The PDK used here is IHP SG13G2 with a modified .lib file: the timing, capacitance and power values were changed, while the .lef, .gds and wire RC files are unchanged. All results below are for the modified .lib, and differ from what the original PDK gives.

`config.mk`:
```
export PLATFORM = ihp-sg13g2
export DESIGN_NAME = ram_port_arbiter
export DESIGN_NICKNAME = d
export VERILOG_FILES = /design/src/rtl/ram_port_arbiter.sv
export SDC_FILE = /design/constraint.sdc
export NUM_CORES = 1
export LEC_CHECK = 0
export ABC_CLOCK_PERIOD_IN_PS = 8020
export BUFFER_PORTS_ARGS = -buffer_cell sg13g2_buf_2
export CORE_MARGIN = 25
export CORE_UTILIZATION = 51
export DETAILED_ROUTE_END_ITERATION = 7
export LIB_FILES = /design/modified/sg13g2_stdcell_typ_1p20V_25C.lib
export PLACE_DENSITY = 0.91
export SYNTH_ARGS = -nofsm -noshare
export SYNTH_HDL_FRONTEND = slang
export SYNTH_SLANG_ARGS = --single-unit
```
`constraint.sdc`:
```
create_clock -name clk -period 8.02 [get_ports clk]
set_input_delay 0.401 -clock clk [delete_from_list [all_inputs] [get_ports clk]]
set_output_delay 0.401 -clock clk [all_outputs]
set_load 0.02 [all_outputs]
```
`src/rtl/ram_port_arbiter.sv`:
```
// Shares one 64-bit RAMHelper port between fetch (I) and load/store (D) requesters.
// Define RAM_ARB_RR_EN for round-robin tie-breaking; default is fixed D-over-I priority.
module ram_port_arbiter #(
  parameter logic [63:0] BASE_ADDR = 64'h8000_0000,
  parameter int          IDX_SHIFT = 3
) (
  input  logic        clk,
  input  logic        rst_n,
  input  logic        i_req_valid,
  output logic        i_req_ready,
  input  logic [63:0] i_req_addr,
  output logic        i_resp_valid,
  input  logic        i_resp_ready,
  output logic [63:0] i_resp_data,
  input  logic        d_req_valid,
  output logic        d_req_ready,
  input  logic [63:0] d_req_addr,
  input  logic        d_req_we,
  input  logic [63:0] d_req_wdata,
  input  logic [63:0] d_req_wmask,
  output logic        d_resp_valid,
  input  logic        d_resp_ready,
  output logic [63:0] d_resp_data,
  output logic        ram_ren,
  output logic [63:0] ram_ridx,
  input  logic [63:0] ram_rdata,
  output logic        ram_wen,
  output logic [63:0] ram_widx,
  output logic [63:0] ram_wdata,
  output logic [63:0] ram_wmask,
  output logic        busy
);

  // Handshake: a request transfers on a rising edge where req_valid & req_ready;
  // a response transfers on a rising edge where resp_valid & resp_ready.
  typedef enum logic [1:0] {IDLE = 2'd0, ACCESS = 2'd1, RESP = 2'd2} state_t;

  state_t      state;
  logic        owner_d;
  logic        we_q;
  logic [63:0] idx_q;
  logic [63:0] wdata_q;
  logic [63:0] wmask_q;
  logic [63:0] resp_data;
  logic        ren_q;
  logic        wen_q;
  logic        i_rv_q;
  logic        d_rv_q;
  logic        d_grant;
  logic        i_grant;
  logic        d_write;
  logic [63:0] req_addr;
  logic [63:0] req_idx;

`ifdef RAM_ARB_RR_EN
  logic last_owner;  // 1 = D owned the previous transaction
  assign d_grant = d_req_valid & (~i_req_valid | ~last_owner);
`else
  assign d_grant = d_req_valid;
`endif
  assign i_grant  = i_req_valid & ~d_grant;
  assign d_write  = d_grant & d_req_we;
  assign req_addr = d_grant ? d_req_addr : i_req_addr;
  // Modulo-2^64 subtraction: addresses below the base wrap rather than fault.
  assign req_idx  = (req_addr - BASE_ADDR) >> IDX_SHIFT;

  always_ff @(posedge clk or negedge rst_n) begin
    if (!rst_n) begin
      state     <= IDLE;
      owner_d   <= 1'b0;
      we_q      <= 1'b0;
      idx_q     <= '0;
      wdata_q   <= '0;
      wmask_q   <= '0;
      resp_data <= '0;
      ren_q     <= 1'b0;
      wen_q     <= 1'b0;
      i_rv_q    <= 1'b0;
      d_rv_q    <= 1'b0;
`ifdef RAM_ARB_RR_EN
      last_owner <= 1'b0;
`endif
    end else begin
      case (state)
        IDLE: begin
          if (d_grant || i_grant) begin
            owner_d <= d_grant;
            idx_q   <= req_idx;
            we_q    <= d_write;
            ren_q   <= ~d_write;
            wen_q   <= d_write;
            if (d_grant) begin
              wdata_q <= d_req_wdata;
              wmask_q <= d_req_wmask;
            end
`ifdef RAM_ARB_RR_EN
            last_owner <= d_grant;
`endif
            state <= ACCESS;
          end
        end
        ACCESS: begin
          resp_data <= we_q ? 64'd0 : ram_rdata;
          ren_q     <= 1'b0;
          wen_q     <= 1'b0;
          i_rv_q    <= ~owner_d;
          d_rv_q    <= owner_d;
          state     <= RESP;
        end
        RESP: begin
          if ((owner_d && d_resp_ready) || (!owner_d && i_resp_ready)) begin
            i_rv_q <= 1'b0;
            d_rv_q <= 1'b0;
            state  <= IDLE;
          end
        end
        default: state <= IDLE;
      endcase
    end
  end

  assign i_req_ready  = (state == IDLE) & i_grant;
  assign d_req_ready  = (state == IDLE) & d_grant;
  assign i_resp_valid = i_rv_q;
  assign d_resp_valid = d_rv_q;
  assign i_resp_data  = owner_d ? 64'd0 : resp_data;
  assign d_resp_data  = owner_d ? resp_data : 64'd0;
  assign ram_ren      = ren_q;
  assign ram_wen      = wen_q;
  assign ram_ridx     = idx_q;
  assign ram_widx     = idx_q;
  assign ram_wdata    = wdata_q;
  assign ram_wmask    = wmask_q;
  assign busy         = (state != IDLE);

endmodule

```
`ihp-sg13g2_excerpts/config.mk`:
```
# From ihp-sg13g2/config.mk (excerpt)
# A value set with ?= is a default, which the design's own settings replace.
export DONT_USE_CELLS += \
sg13g2_lgcp_1 \
sg13g2_sighold \
sg13g2_slgcp_1 \
sg13g2_dfrbp_2
export IO_PLACER_V ?= Metal2
export IO_PLACER_H ?= Metal3
export MIN_ROUTING_LAYER    ?= Metal2
export MAX_ROUTING_LAYER    ?= Metal5
```
`ihp-sg13g2_excerpts/tech.lef`:
```
# From ihp-sg13g2/lef/sg13g2_tech.lef (excerpt)
LAYER Metal2
  TYPE ROUTING ;
  DIRECTION VERTICAL ;
  PITCH 0.48 ;
  WIDTH 0.20 ;
END Metal2
LAYER Metal3
  TYPE ROUTING ;
  DIRECTION HORIZONTAL ;
  PITCH 0.42 ;
  WIDTH 0.20 ;
END Metal3
LAYER Metal4
  TYPE ROUTING ;
  DIRECTION VERTICAL ;
  PITCH 0.48 ;
  WIDTH 0.20 ;
END Metal4
LAYER Metal5
  TYPE ROUTING ;
  DIRECTION HORIZONTAL ;
  PITCH 0.42 ;
  WIDTH 0.20 ;
END Metal5
# From ihp-sg13g2/lef/sg13g2_stdcell.lef (excerpt)
SITE CoreSite
  CLASS CORE ;
  SIZE 0.48 BY 3.78 ;
END CoreSite
```
`ihp-sg13g2_excerpts/setRC.tcl`:
```
# From ihp-sg13g2/setRC.tcl (excerpt)
# kohm/um and pF/um, for estimates until the routed wires are extracted.
set_layer_rc -layer Metal2 -resistance 2.53519E-03 -capacitance 1.69121E-04
set_layer_rc -layer Metal3 -resistance 1.54329E-03 -capacitance 1.82832E-04
set_layer_rc -layer Metal4 -resistance 6.31424E-04 -capacitance 1.66454E-04
set_layer_rc -layer Metal5 -resistance 6.84051E-04 -capacitance 8.57431E-05
set_wire_rc -signal -resistance 2.07259E-03 -capacitance 1.73072E-04
set_wire_rc -clock -resistance 2.48603E-03 -capacitance 1.44812E-04
```
`ihp-sg13g2_excerpts/modified/cells.lib`:
```
/* Modified .lib (not the original IHP SG13G2 values) */
/* Excerpt of the modified library that the flow read. Cells: for some kinds of gate, the type with
   the most instances after synthesis (run 1). It also covers part of the worst setup path after
   synthesis (run 1). Delay tables are given for some arcs of that path, cut to the rows and columns
   near its slews and loads. Where several tables fit an arc's edges, the slowest sets its delay;
   tables that set no delay on this path are left out. The other tables are samples, cut to their
   first index points. Everything else is left out. */
/* /design/modified/sg13g2_stdcell_typ_1p20V_25C.lib (modified) */
library (sg13g2_stdcell_typ_1p20V_25C) {
  delay_model : table_lookup;
  capacitive_load_unit (1,pf);
  leakage_power_unit : "1pW";
  time_unit : "1ns";
  voltage_unit : "1V";
  input_threshold_pct_fall : 50;
  input_threshold_pct_rise : 50;
  nom_voltage : 1.2;
  output_threshold_pct_fall : 50;
  output_threshold_pct_rise : 50;
  slew_lower_threshold_pct_fall : 20;
  slew_lower_threshold_pct_rise : 20;
  slew_upper_threshold_pct_fall : 80;
  slew_upper_threshold_pct_rise : 80;
  power_lut_template (POWER_7x7ds1) {
    variable_1 : input_transition_time;
    variable_2 : total_output_net_capacitance;
  }
  lu_table_template (TIMING_DELAY_7x7ds1) {
    variable_1 : input_net_transition;
    variable_2 : total_output_net_capacitance;
  }
  power_lut_template (passive_POWER_7x1ds1) {
    variable_1 : input_transition_time;
  }
  cell (sg13g2_a21o_1) {
    area : 12.7008;
    pin (X) {
      direction : "output";
      function : "((A1*A2)+B1)";
      max_capacitance : 0.3;
      timing () {
        related_pin : "B1";
        timing_sense : positive_unate;
        timing_type : combinational;
        when : "(A1 * !A2)";
        cell_rise (TIMING_DELAY_7x7ds1) {
          index_1 ("0.0966, 0.174, 0.3294");
          index_2 ("0.001, 0.0234, 0.039");
          values ( \
            "0.166072, 0.295662, 0.37857", \
            "0.206662, 0.34071, 0.423651", \
            "0.263299, 0.406429, 0.489254" \
          );
        }
      }
    }
    pin (A1) {
      direction : "input";
      capacitance : 0.00233712;
    }
    pin (A2) {
      direction : "input";
      capacitance : 0.00241431;
    }
    pin (B1) {
      direction : "input";
      capacitance : 0.0022632;
    }
  }
  cell (sg13g2_a21oi_1) {
    area : 9.072;
    cell_leakage_power : 68.6862;
    pin (Y) {
      direction : "output";
      function : "!((A1*A2)+B1)";
      max_capacitance : 0.3;
    }
    pin (A1) {
      direction : "input";
      capacitance : 0.00259197;
    }
    pin (A2) {
      direction : "input";
      capacitance : 0.00262256;
    }
    pin (B1) {
      direction : "input";
      capacitance : 0.00247533;
    }
  }
  cell (sg13g2_and2_1) {
    area : 9.072;
    cell_leakage_power : 103.208;
    pin (X) {
      direction : "output";
      function : "(A*B)";
      max_capacitance : 0.3;
      timing () {
        related_pin : "A";
        timing_sense : positive_unate;
        timing_type : combinational;
        cell_rise (TIMING_DELAY_7x7ds1) {
          index_1 ("0.0186, 0.0966, 0.174");
          index_2 ("0.001, 0.0234, 0.039");
          values ( \
            "0.0974573, 0.198571, 0.262814", \
            "0.144776, 0.24732, 0.311452", \
            "0.175828, 0.279587, 0.344051" \
          );
        }
      }
    }
    pin (A) {
      direction : "input";
      capacitance : 0.0021866;
    }
    pin (B) {
      direction : "input";
      capacitance : 0.00218106;
    }
  }
  cell (sg13g2_buf_1) {
    area : 7.2576;
    cell_leakage_power : 60.6744;
    pin (X) {
      direction : "output";
      function : "A";
      max_capacitance : 0.3;
    }
    pin (A) {
      direction : "input";
      capacitance : 0.00228602;
    }
  }
  cell (sg13g2_buf_8) {
    area : 23.5872;
    pin (X) {
      direction : "output";
      function : "A";
      max_capacitance : 2.4;
      timing () {
        related_pin : "A";
        timing_sense : positive_unate;
        timing_type : combinational;
        cell_rise (TIMING_DELAY_7x7ds1) {
          index_1 ("0.0966, 0.174");
          index_2 ("0.001, 0.1872");
          values ( \
            "0.191104, 0.342098", \
            "0.241283, 0.396282" \
          );
        }
      }
    }
    pin (A) {
      direction : "input";
      capacitance : 0.00865144;
    }
  }
  cell (sg13g2_dfrbpq_1) {
    area : 48.9888;
    cell_leakage_power : 234.837;
    pin (Q) {
      direction : "output";
      function : "IQ";
      max_capacitance : 0.3;
      timing () {
        related_pin : "CLK";
        timing_sense : non_unate;
        timing_type : rising_edge;
        cell_rise (TIMING_DELAY_7x7ds1) {
          index_1 ("0.0186, 0.0966");
          index_2 ("0.001, 0.0234, 0.039");
          values ( \
            "0.217274, 0.307963, 0.368172", \
            "0.269497, 0.360986, 0.421356" \
          );
        }
      }
    }
    pin (CLK) {
      direction : "input";
      capacitance : 0.00238192;
      internal_power () {
        rise_power (passive_POWER_7x1ds1) {
          index_1 ("0.0186, 0.0966");
          values ( \
            "0.0115991, 0.0111935" \
          );
        }
      }
    }
    pin (D) {
      direction : "input";
      capacitance : 0.00122087;
    }
    pin (RESET_B) {
      direction : "input";
      capacitance : 0.00437453;
    }
    ff (IQ,IQN) {
      clear : "RESET_B'";
      clocked_on : "CLK";
      next_state : "D";
    }
  }
  cell (sg13g2_inv_1) {
    area : 5.4432;
    cell_leakage_power : 30.2415;
    pin (Y) {
      direction : "output";
      function : "!(A)";
      max_capacitance : 0.3;
      timing () {
        related_pin : "A";
        timing_sense : negative_unate;
        timing_type : combinational;
        cell_rise (TIMING_DELAY_7x7ds1) {
          index_1 ("0.0186, 0.0966, 0.174");
          index_2 ("0.001, 0.0234");
          values ( \
            "0.0240607, 0.0993294", \
            "0.0466051, 0.149033", \
            "0.0578674, 0.188405" \
          );
        }
      }
    }
    pin (A) {
      direction : "input";
      capacitance : 0.00275275;
    }
  }
  cell (sg13g2_mux2_1) {
    area : 18.144;
    cell_leakage_power : 169.974;
    pin (X) {
      direction : "output";
      function : "(!S*A0)+(S*A1)";
      max_capacitance : 0.3;
      timing () {
        related_pin : "A0";
        timing_sense : positive_unate;
        timing_type : combinational;
        cell_rise (TIMING_DELAY_7x7ds1) {
          index_1 ("0.0186, 0.0966, 0.174");
          index_2 ("0.001, 0.0234, 0.039");
          values ( \
            "0.0886492, 0.167891, 0.2177", \
            "0.128499, 0.208114, 0.258031", \
            "0.155616, 0.236233, 0.286311" \
          );
        }
      }
      internal_power () {
        related_pin : "S";
        rise_power (POWER_7x7ds1) {
          index_1 ("0.0186, 0.0966, 0.174");
          index_2 ("0.001, 0.0234");
          values ( \
            "0.00635374, 0.00662016", \
            "0.0062898, 0.00654271", \
            "0.00626796, 0.00647131" \
          );
        }
      }
    }
    pin (A0) {
      direction : "input";
      capacitance : 0.00300299;
    }
    pin (A1) {
      direction : "input";
      capacitance : 0.00311538;
    }
    pin (S) {
      direction : "input";
      capacitance : 0.00545433;
    }
  }
  cell (sg13g2_nand2_1) {
    area : 7.2576;
    cell_leakage_power : 60.1217;
    pin (Y) {
      direction : "output";
      function : "!(A*B)";
      max_capacitance : 0.3;
    }
    pin (A) {
      direction : "input";
      capacitance : 0.00360741;
    }
    pin (B) {
      direction : "input";
      capacitance : 0.00372265;
    }
  }
  cell (sg13g2_nand4_1) {
    area : 10.8864;
    pin (Y) {
      direction : "output";
      function : "!(A*B*C*D)";
      max_capacitance : 0.3;
      timing () {
        related_pin : "A";
        timing_sense : negative_unate;
        timing_type : combinational;
        cell_fall (TIMING_DELAY_7x7ds1) {
          index_1 ("0.0186, 0.0966");
          index_2 ("0.001, 0.0234, 0.039");
          values ( \
            "0.0897133, 0.37085, 0.563183", \
            "0.130756, 0.423117, 0.61617" \
          );
        }
      }
    }
    pin (A) {
      direction : "input";
      capacitance : 0.00358879;
    }
    pin (B) {
      direction : "input";
      capacitance : 0.00376292;
    }
    pin (C) {
      direction : "input";
      capacitance : 0.00378634;
    }
    pin (D) {
      direction : "input";
      capacitance : 0.00374917;
    }
  }
  cell (sg13g2_nor2b_1) {
    area : 9.072;
    cell_leakage_power : 88.5754;
    pin (Y) {
      direction : "output";
      function : "!(A+!B_N)";
      max_capacitance : 0.3;
    }
    pin (A) {
      direction : "input";
      capacitance : 0.00298195;
    }
    pin (B_N) {
      direction : "input";
      capacitance : 0.00231125;
    }
  }
  cell (sg13g2_nor4_2) {
    area : 21.7728;
    pin (Y) {
      direction : "output";
      function : "!(A+B+C+D)";
      max_capacitance : 0.6;
      timing () {
        related_pin : "B";
        timing_sense : negative_unate;
        timing_type : combinational;
        cell_rise (TIMING_DELAY_7x7ds1) {
          index_1 ("0.0186, 0.0966");
          index_2 ("0.001, 0.0468, 0.078");
          values ( \
            "0.208548, 0.74717, 1.10882", \
            "0.258273, 0.7995, 1.16187" \
          );
        }
      }
    }
    pin (A) {
      direction : "input";
      capacitance : 0.00587406;
    }
    pin (B) {
      direction : "input";
      capacitance : 0.0058315;
    }
    pin (C) {
      direction : "input";
      capacitance : 0.0057855;
    }
    pin (D) {
      direction : "input";
      capacitance : 0.00564465;
    }
  }
  cell (sg13g2_o21ai_1) {
    area : 9.072;
    cell_leakage_power : 112.71;
    pin (Y) {
      direction : "output";
      function : "!((A1+A2)*B1)";
      max_capacitance : 0.3;
      timing () {
        related_pin : "A2";
        timing_sense : negative_unate;
        timing_type : combinational;
        cell_fall (TIMING_DELAY_7x7ds1) {
          index_1 ("0.0966, 0.174");
          index_2 ("0.001, 0.0234, 0.039");
          values ( \
            "0.0938484, 0.253111, 0.350635", \
            "0.112907, 0.296478, 0.398625" \
          );
        }
      }
      internal_power () {
        related_pin : "B1";
        rise_power (POWER_7x7ds1) {
          index_1 ("0.0186, 0.0966");
          index_2 ("0.001, 0.0234, 0.039");
          values ( \
            "0.00107021, 0.00139475, 0.00138993", \
            "0.000973288, 0.00124559, 0.00127022" \
          );
        }
      }
    }
    pin (A1) {
      direction : "input";
      capacitance : 0.00337155;
    }
    pin (A2) {
      direction : "input";
      capacitance : 0.0033406;
    }
    pin (B1) {
      direction : "input";
      capacitance : 0.00320963;
    }
  }
  cell (sg13g2_or2_1) {
    area : 9.072;
    cell_leakage_power : 80.4265;
    pin (X) {
      direction : "output";
      function : "(A+B)";
      max_capacitance : 0.3;
      timing () {
        related_pin : "A";
        timing_sense : positive_unate;
        timing_type : combinational;
        cell_rise (TIMING_DELAY_7x7ds1) {
          index_1 ("0.0186, 0.0966, 0.174");
          index_2 ("0.001, 0.0234");
          values ( \
            "0.0631307, 0.137022", \
            "0.104754, 0.179231", \
            "0.131597, 0.207048" \
          );
        }
      }
    }
    pin (A) {
      direction : "input";
      capacitance : 0.00308594;
    }
    pin (B) {
      direction : "input";
      capacitance : 0.0028714;
    }
  }
  cell (sg13g2_tielo) {
    area : 7.2576;
    cell_leakage_power : 29.5025;
    pin (L_LO) {
      direction : "output";
      function : "0";
    }
  }
  cell (sg13g2_xnor2_1) {
    area : 14.5152;
    cell_leakage_power : 89.5928;
    pin (Y) {
      direction : "output";
      function : "!(A^B)";
      max_capacitance : 0.3;
      timing () {
        related_pin : "A";
        timing_sense : positive_unate;
        timing_type : combinational;
        when : "B";
        cell_rise (TIMING_DELAY_7x7ds1) {
          index_1 ("0.174, 0.3294");
          index_2 ("0.001, 0.0234, 0.039");
          values ( \
            "0.207674, 0.323997, 0.39644", \
            "0.258527, 0.378525, 0.451004" \
          );
        }
      }
    }
    pin (A) {
      direction : "input";
      capacitance : 0.0053407;
    }
    pin (B) {
      direction : "input";
      capacitance : 0.00483389;
    }
  }
}
```
Results with the modified .lib:
Use of the excerpt's cells after synthesis (run 1)
{"cell_type": "dfrbpq_1", "n": 261, "area_um2": 12786.1}
{"cell_type": "mux2_1", "n": 148, "area_um2": 2685.3}
{"cell_type": "nand2_1", "n": 133, "area_um2": 965.3}
{"cell_type": "buf_1", "n": 126, "area_um2": 914.5}
{"cell_type": "o21ai_1", "n": 125, "area_um2": 1134.0}
{"cell_type": "nor2b_1", "n": 102, "area_um2": 925.3}
{"cell_type": "and2_1", "n": 70, "area_um2": 635.0}
{"cell_type": "a21oi_1", "n": 38, "area_um2": 344.7}
{"cell_type": "xnor2_1", "n": 26, "area_um2": 377.4}
{"cell_type": "inv_1", "n": 12, "area_um2": 65.3}
{"cell_type": "a21o_1", "n": 10, "area_um2": 127.0}
{"cell_type": "or2_1", "n": 6, "area_um2": 54.4}
{"cell_type": "nand4_1", "n": 5, "area_um2": 54.4}
{"cell_type": "buf_8", "n": 2, "area_um2": 47.2}
{"cell_type": "nor4_2", "n": 2, "area_um2": 43.5}
{"cell_type": "tielo", "n": 1, "area_um2": 7.3}
{"cell_type": "other types (21)", "n": 190, "area_um2": 1961.0}
{"cell_type": "all cells", "n": 1257, "area_um2": 23127.8}

Worst setup path after synthesis (run 1), arc by arc
OpenSTA, ideal clock, no wires.
{"block": "synth_launch", "path_type": "input -> register", "input_arrival_ns": 0.4010}
{"cell_type": "buf_16", "pins": "A -> X", "edges": "fall -> fall", "in_slew_ns": 0.0000, "load_pF": 0.0557, "arc_delay_ns": 0.1305, "out_arrival_ns": 0.5315}
{"cell_type": "nor4_2", "pins": "B -> Y", "edges": "fall -> rise", "in_slew_ns": 0.0525, "load_pF": 0.0023, "arc_delay_ns": 0.2457, "out_arrival_ns": 0.7772}
{"cell_type": "a21o_1", "pins": "B1 -> X", "edges": "rise -> rise", "in_slew_ns": 0.1647, "load_pF": 0.0088, "arc_delay_ns": 0.2483, "out_arrival_ns": 1.0255}
{"cell_type": "buf_8", "pins": "A -> X", "edges": "rise -> rise", "in_slew_ns": 0.1015, "load_pF": 0.0295, "arc_delay_ns": 0.2175, "out_arrival_ns": 1.2429}
{"cell_type": "nand4_1", "pins": "A -> Y", "edges": "rise -> fall", "in_slew_ns": 0.0648, "load_pF": 0.0036, "arc_delay_ns": 0.1472, "out_arrival_ns": 1.3901}
{"cell_type": "buf_4", "pins": "A -> X", "edges": "fall -> fall", "in_slew_ns": 0.1595, "load_pF": 0.0356, "arc_delay_ns": 0.2957, "out_arrival_ns": 1.6858}
{"cell_type": "buf_4", "pins": "A -> X", "edges": "fall -> fall", "in_slew_ns": 0.0942, "load_pF": 0.0303, "arc_delay_ns": 0.2434, "out_arrival_ns": 1.9292}
{"cell_type": "nor4_1", "pins": "C -> Y", "edges": "fall -> rise", "in_slew_ns": 0.0812, "load_pF": 0.0054, "arc_delay_ns": 0.3317, "out_arrival_ns": 2.2609}
{"cell_type": "xnor2_1", "pins": "A -> Y", "edges": "rise -> rise", "in_slew_ns": 0.3078, "load_pF": 0.0035, "arc_delay_ns": 0.2649, "out_arrival_ns": 2.5258}
{"cell_type": "o21ai_1", "pins": "A2 -> Y", "edges": "rise -> fall", "in_slew_ns": 0.1522, "load_pF": 0.0012, "arc_delay_ns": 0.1093, "out_arrival_ns": 2.6352}
{"block": "synth_path_end", "arrival_ns": 2.6352, "t_required_ns": 7.8195, "path_slack_ns": 5.1843}

Results with the modified .lib:
==> out/qor.txt, run 1 <==
Ratio of cells with drive above 1 in the final layout -> 35.3%
Diodes inserted -> 0
Post-DR wirelength/cell -> 43.8 microns
Multi-input gate area -> 0.00898 sq mm
Chip Height -> 263 microns
Reg clk slew, reported paths -> 0.06 ns
Clk Latency, worst-skew pair -> 0.74 ns
Area leader, netlist -> dfrbpq_1
Cell count after synthesis -> 1,257
Most common cell after layout, fill and taps aside -> buf_2
Most frequent cells in the layout -> buf_2, dfrbpq_1, dlygate4sd3_1
P_leak -> 547 nW
Slew Viols, Final -> 0
Total of max-cap violations -> 0
Fmax -> 199 MHz
Synth warn -> 1
Max-slew headroom -> 65.5%
Setup-failing EPs final -> 0
RSZ-0062 raised after global routing -> false
Compound-Gate Fraction of Synth Area -> 7.74%
DP Area -> 0.0294 sq mm
Critical path peak fanout -> 8
Syn Area/Cell -> 18.4 sq um
Logic pwr share -> 35.4%
1st-pass router iterations -> 5
Slack of the worst reg-to-reg path -> 3.82 ns
Min cycle time layout -> 5.02 ns
Non-filler instance count after layout -> 2,177
Fillers -> 1,471
Yosys top cell area share -> 55.3%
Largest family of logic cells by synthesized area -> simple AND/OR/NAND/NOR gates
DRC -> 0
Via Count -> 14,600
DR vias/cell -> 6.73
CTS resizes -> 0
Crit path buf inv count -> 5
Post-Route WL -> 95,400 microns
Crit path DAT -> 4.62 ns
H-Tree Depth -> 3
Grt total ovfl -> 0
Port Buffers -> 705
Critical Path Start Type -> flip-flop
CTS tree -> built
FF-to-FF End -> ram_wdata[40]$_DFFE_PN0P_
Post-route design area -> 0.0340 sq mm
CP endpoint -> d_req_ready
Syn-to-layout area delta -> 47.1%
Sequential element share of the synthesized area -> 55.3%
Post-route setup TNS -> 0 ns
Total Power -> 6.70 mW
Register area -> 0.0128 sq mm
Period utilisation layout -> 62.6%
Dpl cells -> 1,970
Fin. Hold Viols -> 0
Xor/xnor share of the synthesized area -> 1.88%
Clk pwr share -> 18.0%
Detail Route Antenna Nets -> 0
Largest net degree at the start of global routing -> 9
Initial antenna violation count -> 0
Die X -> 263 microns
Critical path's largest stage delay -> 0.61 ns
Crit-path most repeated cell -> buf_1
GPL Wtd Cong -> 0.654
Flops & latches, synth -> 261
Pwr Density -> 197 mW/mm^2
CP Cell Sequence -> nor2_1 > nand2_1 > inv_1 > buf_1 > buf_1 > buf_1 > buf_2
FP Rows -> 55
Core area -> 0.0441 sq mm
Hold-fix buffers, CTS -> 155
VDD IR max -> 2620 uV
Slew @ Worst Pin -> 0.864 ns
Clock Tree Root -> buf_8
Share of power burned in registers -> 46.6%
Iter 0 DRT Violations -> 1,529
Gr usage total -> 17.2%
Critical Path Start -> state[1]$_DFFE_PN0P_
Cell-internal power -> 4.42 mW
Reg2reg path depth -> 7
Skew final -> 0.0225 ns
First-pass GRT wire length -> 130,000 microns
Critical path's top delay family -> buffers and inverters
Top area cells in the synthesized netlist -> dfrbpq_1, mux2_1, o21ai_1
Net Sw Frac -> 34.1%
Top_reg_cell synth -> dfrbpq_1
CTS sink count -> 261
Total die area -> 0.0691 sq mm
Synthesized cell area -> 0.0231 sq mm
Critical Path RT -> 7.62 ns
Crit. End Element -> output port
Worst hold slack -> 0.0286 ns
Initial Util -> 52.4%
Clock Path Buffers -> 3
Simple-gate portion of the synthesized area -> 17.5%
Via count of the first global-routing pass -> 13,900
Fin nets -> 2,498
Synth cell types -> 37
R2R Path Start -> state[1]$_DFFE_PN0P_
Slowest CP cell -> buf_1
Crit path kind -> flip-flop to output port
Levels on crit path -> 7
Worst Hold Class -> input port to flip-flop
Switch Pwr -> 2.28 mW
Post-synthesis mux area share -> 11.7%
Tap cells -> 0
DP Wirelength -> 63,400 microns
CTS buffer count -> 42
Post-CTS setup buffers -> 0
Outcome -> complete, no violations
Max-fanout violation count -> 0
Io pins -> 718
## layout make-up
cell class,instances,share of cell area [%]
Timing Repair Buffer,1019,29.7
Tie cell,6,0.128
Multi-Input combinational cell,829,26.4
Sequential cell,261,37.6
Inverter,12,0.192
Clock buffer,50,6.03
## state kept, by name (all words and copies together), names as in the netlist, 2 cells and up
register,cells
ram_wmask,64
state,2
ram_wdata,64
ram_ridx,61
resp_data,64
## cell usage after synthesis (all sizes together) (4+ instances only)
master	n
a21o	11
a21oi	39
a221oi	4
a22oi	9
and2	70
buf	154
dfrbpq	261
inv	12
mux2	149
nand2	133
nand2b	70
nand3	5
nand4	5
nor2	28
nor2b	102
nor3	20
nor4	12
o21ai	125
or2	6
xnor2	26
xor2	4
## per-stage QoR
step | utilization (%) | setup WS [ns]
floorplan | - | 5.18
global placement | 66.7 | 3.13
detailed placement | 66.7 | 2.96
CTS | 77.1 | 2.98
global route | 77.1 | 2.65
finish | 77.1 | 3.00
## worst min-delay path, stage by stage
cell and delay (ns):
buf_2 0.12, nand2b_1 0.08, o21ai_1 0.10
## logic make-up (layout without fill, tap and decap cells)
logic type,after synthesis,in the layout
compound gates,188,188
buf+inv,166,1081
other cells,1,6
flops,261,261
mux,149,149
simple gates,462,462
xor+xnor,30,30
## power by group through the flow
stage                     clock (mW)  combinational [mW]  sequential [mW]
after CTS                       1.17                2.25             3.06
after global routing            1.25                2.50             3.16
after detailed placement           0                2.16             3.07
after global placement             0                2.08             3.05
final                           1.21                2.37             3.12
after floorplan                    0               0.980             3.22
## worst min path at each step
stage / to / start / depth (start not counted) / slack, ns
finish: resp_data[40]$_DFFE_PN0P_ / ram_rdata[40] / 3 / 0.03
global route: resp_data[27]$_DFFE_PN0P_ / ram_rdata[27] / 3 / 0.001
CTS: resp_data[45]$_DFFE_PN0P_ / ram_rdata[45] / 3 / 0.0009
global placement: ram_wmask[44]$_DFFE_PN0P_ / ram_wmask[44]$_DFFE_PN0P_ / 1 / 0.41
floorplan: resp_data[0]$_DFFE_PN0P_ / resp_data[0]$_DFFE_PN0P_ / 2 / 0.40
detailed placement: ram_wmask[9]$_DFFE_PN0P_ / ram_wmask[9]$_DFFE_PN0P_ / 1 / 0.41
## metal layers
layer   wire, microns  share of wire (%)  up-vias  global-route usage (%)
Metal4           9940                 10       37                    2.82
Metal5            283               0.30        -                  0.0900
Metal1              -                  -     6191                       -
Metal3          38100                 40     1216                    24.1
Metal2          47100                 49     7198                    44.3
(Power assumes the default switching activity.)
==> run 2, diff against run 1 <==
==> config.mk (replaced) <==
export PLATFORM = ihp-sg13g2
export DESIGN_NAME = ram_port_arbiter
export DESIGN_NICKNAME = d
export VERILOG_FILES = /design/src/rtl/ram_port_arbiter.sv
export SDC_FILE = /design/constraint.sdc
export NUM_CORES = 1
export LEC_CHECK = 0
export ABC_CLOCK_PERIOD_IN_PS = 4850
export BUFFER_PORTS_ARGS = -buffer_cell sg13g2_buf_2
export CORE_MARGIN = 25
export CORE_UTILIZATION = 48
export DETAILED_ROUTE_END_ITERATION = 7
export LIB_FILES = /design/modified/sg13g2_stdcell_typ_1p20V_25C.lib
export PLACE_DENSITY = 0.86
export SYNTH_ARGS = -nofsm -noshare
export SYNTH_HDL_FRONTEND = slang
export SYNTH_SLANG_ARGS = --single-unit
==> constraint.sdc (replaced) <==
create_clock -name clk -period 4.85 [get_ports clk]
set_input_delay 0.2425 -clock clk [delete_from_list [all_inputs] [get_ports clk]]
set_output_delay 0.2425 -clock clk [all_outputs]
set_load 0.02 [all_outputs]
Results with the modified .lib:
==> out/qor.txt, run 2 (same netlist as run 1, synthesis figures left out) <==
Fin. Hold Viols -> 0 (unchanged)
H-Tree Depth -> 3 (unchanged)
Die X -> 270 microns (+2.5%)
Crit. End Element -> flip-flop
Largest net degree at the start of global routing -> 9 (unchanged)
Max-slew headroom -> 66.1% (+0.60 points)
Post-route setup TNS -> 0 ns (unchanged)
Gr usage total -> 16.2% (-1.0 points)
Max-fanout violation count -> 0 (unchanged)
Most frequent cells in the layout -> buf_2, dfrbpq_1, dlygate4sd3_1
Total die area -> 0.0726 sq mm (+5.0%)
Setup-failing EPs final -> 0 (unchanged)
CTS sink count -> 261 (unchanged)
Core area -> 0.0472 sq mm (+6.9%)
VDD IR max -> 4860 uV (+86%)
Fillers -> 1,673 (+14%)
Pwr Density -> 311 mW/mm^2 (+58%)
DRC -> 0 (unchanged)
Dpl cells -> 1,983 (+0.66%)
CTS tree -> built
Detail Route Antenna Nets -> 0 (unchanged)
Syn-to-layout area delta -> 53.6%
Clk Latency, worst-skew pair -> 0.73 ns (about the same)
1st-pass router iterations -> 4 (-1)
Crit path DAT -> 4.99 ns (+0.37 ns)
Skew final -> 0.0146 ns (-0.00798 ns)
Period utilisation layout -> 91.4%
Post-DR wirelength/cell -> 41.2 microns (-6.0%)
Initial Util -> 49.0% (-3.4 points)
CTS buffer count -> 42 (unchanged)
DP Wirelength -> 62,500 microns (-1.4%)
P_leak -> 607 nW (+11%)
Critical Path RT -> 5.41 ns (-2.21 ns)
Min cycle time layout -> 4.43 ns
Fmax -> 226 MHz
Clock Path Buffers -> 3 (unchanged)
Port Buffers -> 705 (unchanged)
Post-CTS setup buffers -> 0 (unchanged)
Clock Tree Root -> buf_8
Initial antenna violation count -> 0 (unchanged)
Wire length on Metal2 -> 48,200 microns (+2.3%)
Fin nets -> 2,597 (+4.0%)
Chip Height -> 270 microns (+2.5%)
Critical Path Start Type -> input port
Diodes inserted -> 0 (unchanged)
Via Count -> 14,600 (-0.041%)
Iter 0 DRT Violations -> 1,332 (-13%)
DR vias/cell -> 6.43 (-4.4%)
Metal4 WL -> 8110 microns (-18%)
Tap cells -> 0 (unchanged)
First-pass GRT wire length -> 129,000 microns (-0.46%)
WL Metal3 -> 37,400 microns (-1.8%)
Most common cell after layout, fill and taps aside -> buf_2
Reg clk slew, reported paths -> 0.06 ns (about the same)
Crit path kind -> input port to flip-flop
CTS resizes -> 0 (unchanged)
Io pins -> 718 (unchanged)
Outcome -> complete, no violations
Via count of the first global-routing pass -> 14,200 (+2.3%)
GPL Wtd Cong -> 0.642 (-1.9%)
Worst Hold Class -> input port to flip-flop
Total of max-cap violations -> 0 (unchanged)
FP Rows -> 57 (+3.6%)
Non-filler instance count after layout -> 2,276 (+4.5%)
Critical path peak fanout -> 8 (unchanged)
Ratio of cells with drive above 1 in the final layout -> 34.0% (-1.3 points)
Grt total ovfl -> 0 (unchanged)
Highest routed layer -> Metal5
Slew Viols, Final -> 0 (unchanged)
Slew @ Worst Pin -> 0.849 ns (-0.0149 ns)
Post-Route WL -> 93,800 microns (-1.7%)
RSZ-0062 raised after global routing -> false
[run 2: changes by cell type in the layout (fill, tap and decap cells not counted), sizes merged]
cell	previous run	this run
buf	912	925
dlygate4sd3	157	243
[run 2: stage by stage]
step                      setup slack, ns  area [sq um]  total power, mW  hold slack (ns)  util, %
after floorplan                      2.17         23200             6.95            0.377        -
after global placement              0.946         29500             8.50            0.408     62.6
after detailed placement            0.853         29500             8.64            0.411     62.6
after CTS                           0.489         35500             10.7          0.00228     75.3
after global routing                0.110         35500             11.4           0.0114     75.3
final                               0.417         35500             11.0           0.0392     75.3
[run 2: where the power goes]
part / internal (mW) / switching (mW)
logic: 1.52 / 2.40
registers: 4.53 / 0.606
clock network: 1.30 / 0.686
total: 7.35 / 3.69
[run 2: cell type report]
class / count / area (sq um) / area share (%)
clock buffer: 50 / 2050 / 5.77
inverter: 12 / 65.3 / 0.184
multi-input combinational: 829 / 8980 / 25.3
sequential: 261 / 12800 / 36.0
tie: 6 / 43.5 / 0.123
timing repair buffer: 1118 / 11600 / 32.7
[run 2: what timing repair did]
| item | 4_1_cts | 5_1_grt |
|---|---|---|
| setup endpoints to repair | 0 | 0 |
| hold endpoints to repair | 227 | 0 |
| hold buffers | 243 | 0 |
[run 2: path summary, 6_finish.rpt]
path | startpoint | endpoint | slack [ns] | cells past startpoint
max | d_req_addr[31] | ram_ridx[41]$_DFFE_PN0P_ | 0.42 | 10
min | d_resp_ready | i_resp_valid$_DFFE_PN0P_ | 0.04 | 4
max reg2reg | state[1]$_DFFE_PN0P_ | ram_wdata[8]$_DFFE_PN0P_ | 1.18 | 7
min reg2reg | ram_wmask[57]$_DFFE_PN0P_ | ram_wmask[57]$_DFFE_PN0P_ | 0.44 | 1
max in group asynchronous | rst_n | ram_wmask[27]$_DFFE_PN0P_ | 2.62 | 5
min in group asynchronous | rst_n | ram_wen$_DFFE_PN0P_ | 0.05 | 1
[run 2: layer usage]
metal | GRT usage [%] | vias up
Metal1 | - | 6377
Metal2 | 42.4 | 7246
Metal3 | 22.6 | 997
Metal4 | 2.10 | 16
Metal5 | 0 | -
[run 2: worst max-delay path, cell delays in order]
cell	delay [ns]
dlygate4sd3_1	0.73
buf_2	0.24
nor2_1	0.21
a21o_1	0.53
nand4_1	0.63
buf_1	0.52
nor4_1	0.42
xnor2_1	0.27
a221oi_1	0.24
dlygate4sd3_1	0.95
==> run 3, diff against run 2 <==
--- a/config.mk
+++ b/config.mk
@@ -5,13 +5,14 @@
 export SDC_FILE = /design/constraint.sdc
 export NUM_CORES = 1
 export LEC_CHECK = 0
+export ABC_AREA = 1
 export ABC_CLOCK_PERIOD_IN_PS = 4850
 export BUFFER_PORTS_ARGS = -buffer_cell sg13g2_buf_2
 export CORE_MARGIN = 25
-export CORE_UTILIZATION = 48
+export CORE_UTILIZATION = 47
 export DETAILED_ROUTE_END_ITERATION = 7
 export LIB_FILES = /design/modified/sg13g2_stdcell_typ_1p20V_25C.lib
-export PLACE_DENSITY = 0.86
+export PLACE_DENSITY = 0.85
 export SYNTH_ARGS = -nofsm -noshare
 export SYNTH_HDL_FRONTEND = slang
 export SYNTH_SLANG_ARGS = --single-unit
Results with the modified .lib:
==> out/qor.txt, run 3 <==
Outcome -> complete, no violations
Crit. End Element -> flip-flop
Post-route design area -> 0.0350 sq mm (-1.5%)
Worst Hold Class -> input port to flip-flop
Dpl ws -> 0.793 ns (-0.0604 ns)
H-Tree Depth -> 3 (unchanged)
Slew @ Worst Pin -> 0.620 ns (-0.230 ns)
Crit path DAT -> 4.70 ns (-0.29 ns)
Detail Route Antenna Nets -> 0 (unchanged)
Synth cell types -> 26 (-30%)
CTS tree -> built
Total of max-cap violations -> 0 (unchanged)
Clock Tree Root -> buf_8
Critical path peak fanout -> 8 (unchanged)
Synthesized cell area -> 0.0224 sq mm (-3.1%)
Sequential element share of the synthesized area -> 57.1% (+1.8 points)
Initial Util -> 47.8% (-1.2 points)
Max-fanout violation count -> 0 (unchanged)
Via Count -> 14,800 (+1.1%)
Critical Path RT -> 5.36 ns (-0.05 ns)
Flops & latches, synth -> 261 (unchanged)
Most frequent cell after synthesis -> dfrbpq_1
Share of power burned in registers -> 46.1% (-0.4 points)
Pwr Density -> 319 mW/mm^2 (+2.5%)
Reg clk slew, reported paths -> 0.06 ns (about the same)
Fillers -> 1,636 (-2.2%)
GPL Wtd Cong -> 0.654 (+1.8%)
Yosys top cell area share -> 57.1% (+1.8 points)
DP Area -> 0.0289 sq mm (-1.9%)
Final Core Density -> 74.7% (-0.60 points)
Io pins -> 718 (unchanged)
Die X -> 268 microns (-0.43%)
1st-pass router iterations -> 6 (+2)
Grt total ovfl -> 0 (unchanged)
Clk pwr share -> 17.7% (-0.3 points)
Slew Viols, Final -> 0 (unchanged)
Syn-to-layout area delta -> 56.3%
DR vias/cell -> 6.40 (-0.53%)
First-pass GRT wire length -> 131,000 microns (+0.96%)
Gr usage total -> 16.5% (+0.35 points)
Post-synth top cells -> dfrbpq_1, o21ai_1, inv_1, nand2_1, mux2_1
CTS resizes -> 0 (unchanged)
Switch Pwr -> 3.90 mW (+5.6%)
Clock Path Buffers -> 3 (unchanged)
Clk Latency, worst-skew pair -> 0.74 ns (about the same)
Iter 0 DRT Violations -> 1,699 (+28%)
RSZ-0062 raised after global routing -> false
Cell count after synthesis -> 1,287 (+2.4%)
Fin. Hold Viols -> 0 (unchanged)
P_leak -> 614 nW (+1.2%)
Syn Area/Cell -> 17.4 sq um (-5.4%)
Net Sw Frac -> 34.9% (+1.5 points)
Dpl cells -> 2,017 (+1.7%)
Crit path kind -> input port to flip-flop
Fmax -> 239 MHz (+5.9%)
Total Power -> 11.2 mW (+1.0%)
CTS sink count -> 261 (unchanged)
FP Rows -> 57 (unchanged)
Initial antenna violation count -> 0 (unchanged)
Chip Height -> 268 microns (-0.43%)
Min cycle time layout -> 4.19 ns (-0.247 ns)
Port Buffers -> 705 (unchanged)
Post-Route WL -> 94,800 microns (+1.0%)
Synth warn -> 1 (unchanged)
Logic pwr share -> 36.2% (+0.7 points)
Largest net degree at the start of global routing -> 9 (unchanged)
Non-filler instance count after layout -> 2,313 (+1.6%)
Cell-internal power -> 7.26 mW (-1.3%)
Worst hold slack -> 0.0519 ns (+0.0126 ns)
Period utilisation layout -> 86.3% (-5.1 points)
Fin nets -> 2,634 (+1.4%)
Setup-failing EPs final -> 0 (unchanged)
Core area -> 0.0468 sq mm (-0.66%)
Top area cells in the synthesized netlist -> dfrbpq_1, mux2_1, o21ai_1
Tap cells -> 0 (unchanged)
Critical Path Start Type -> input port
Area leader, netlist -> dfrbpq_1
Final WS setup -> 0.664 ns (+0.247 ns)
CTS buffer count -> 42 (unchanged)
Top_reg_cell synth -> dfrbpq_1
Total die area -> 0.0720 sq mm (-0.86%)
Diodes inserted -> 0 (unchanged)
Post-DR wirelength/cell -> 41.0 microns (-0.59%)
Via count of the first global-routing pass -> 14,000 (-1.6%)
DRC -> 0 (unchanged)
Post-route setup TNS -> 0 ns (unchanged)
Skew final -> 0.0292 ns (+0.0146 ns)
Ratio of cells with drive above 1 in the final layout -> 33.4% (-0.59 points)
Most common cell after layout, fill and taps aside -> buf_2
Most frequent cells in the layout -> buf_2, dfrbpq_1, dlygate4sd3_1
VDD IR max -> 3530 uV (-27%)
DP Wirelength -> 61,800 microns (-1.2%)
Max-slew headroom -> 75.3% (+9.2 points)
[run 3: cell types whose count changed after synthesis, moves of 12 or more]
| cell | change |
|---|---|
| nor2b_1 | -102 |
| nand2b_1 | -19 |
| nand2_1 | +21 |
| buf_2 | -15 |
| o21ai_1 | +52 |
| nand3_1 | +65 |
| and2_1 | -66 |
| nor2_1 | +43 |
| inv_1 | +142 |
| or3_1 | +17 |
| xnor2_1 | -12 |
| a21oi_1 | -32 |
| nor3_1 | -14 |
[run 3: logic make-up (layout without fill, tap and decap cells)]
kind of cell | count (synthesis) | after routing | synth area share, %
AND/OR/NAND/NOR | 375 | 375 | 13.7
flip-flops | 261 | 261 | 57.1
AO/OA/AOI/OAI | 184 | 184 | 7.47
multiplexers | 140 | 140 | 11.3
other | 1 | 6 | 0.0324
XOR/XNOR | 22 | 22 | 1.43
buffers and inverters | 304 | 1325 | 8.93
[run 3: final timing paths]
path,endpoint,slack (ns),depth (start not counted),startpoint
max reg2reg,resp_data[57]$_DFFE_PN0P_,1.47,7,state[0]$_DFFE_PN0P_
min,ram_ridx[0]$_DFFE_PN0P_,0.05,3,i_req_addr[3]
max in group asynchronous,ram_wdata[1]$_DFFE_PN0P_,2.69,5,rst_n
max,ram_ridx[15]$_DFFE_PN0P_,0.66,11,d_req_valid
min reg2reg,ram_wmask[19]$_DFFE_PN0P_,0.44,1,ram_wmask[19]$_DFFE_PN0P_
min in group asynchronous,ram_wdata[18]$_DFFE_PN0P_,0.36,2,rst_n
[run 3: layout make-up]
cell class	count	area (sq um)	area share [%]
clock buffer	50	2050	5.86
inverter	158	878	2.51
multi-input combinational	721	7610	21.7
sequential	261	12800	36.5
tie	6	43.5	0.124
timing repair buffer	1117	11600	33.3
[run 3: repair_timing]
action / in CTS / in global routing
setup buffers: 0 / 0
hold buffers: 245 / 1
hold endpoints to repair: 223 / 1
[run 3: power groups by stage]
stage	combinational, mW	clock [mW]	sequential, mW
after floorplan	1.56	0	5.36
after global placement	3.51	0	5.04
after detailed placement	3.61	0	5.07
after CTS	3.78	1.93	5.04
after global routing	4.26	2.05	5.21
final	4.04	1.98	5.14
[run 3: worst max-delay path: stages]
cell and delay (ns):
buf_2 0.25, buf_1 0.45, buf_1 0.52, buf_1 0.49, buf_1 0.45, buf_1 0.49
buf_1 0.53, nand2b_1 0.20, o21ai_1 0.09, dlygate4sd3_1 0.85, o21ai_1 0.14
[run 3: routing by layer]
layer / wire, microns / vias to the layer above / track usage, %
Metal2: 47400 / 7221 / 43.4
Metal4: 9680 / 60 / 2.35
Metal1: - / 6329 / -
Metal5: 339 / - / 0.0809
Metal3: 37400 / 1185 / 22.8
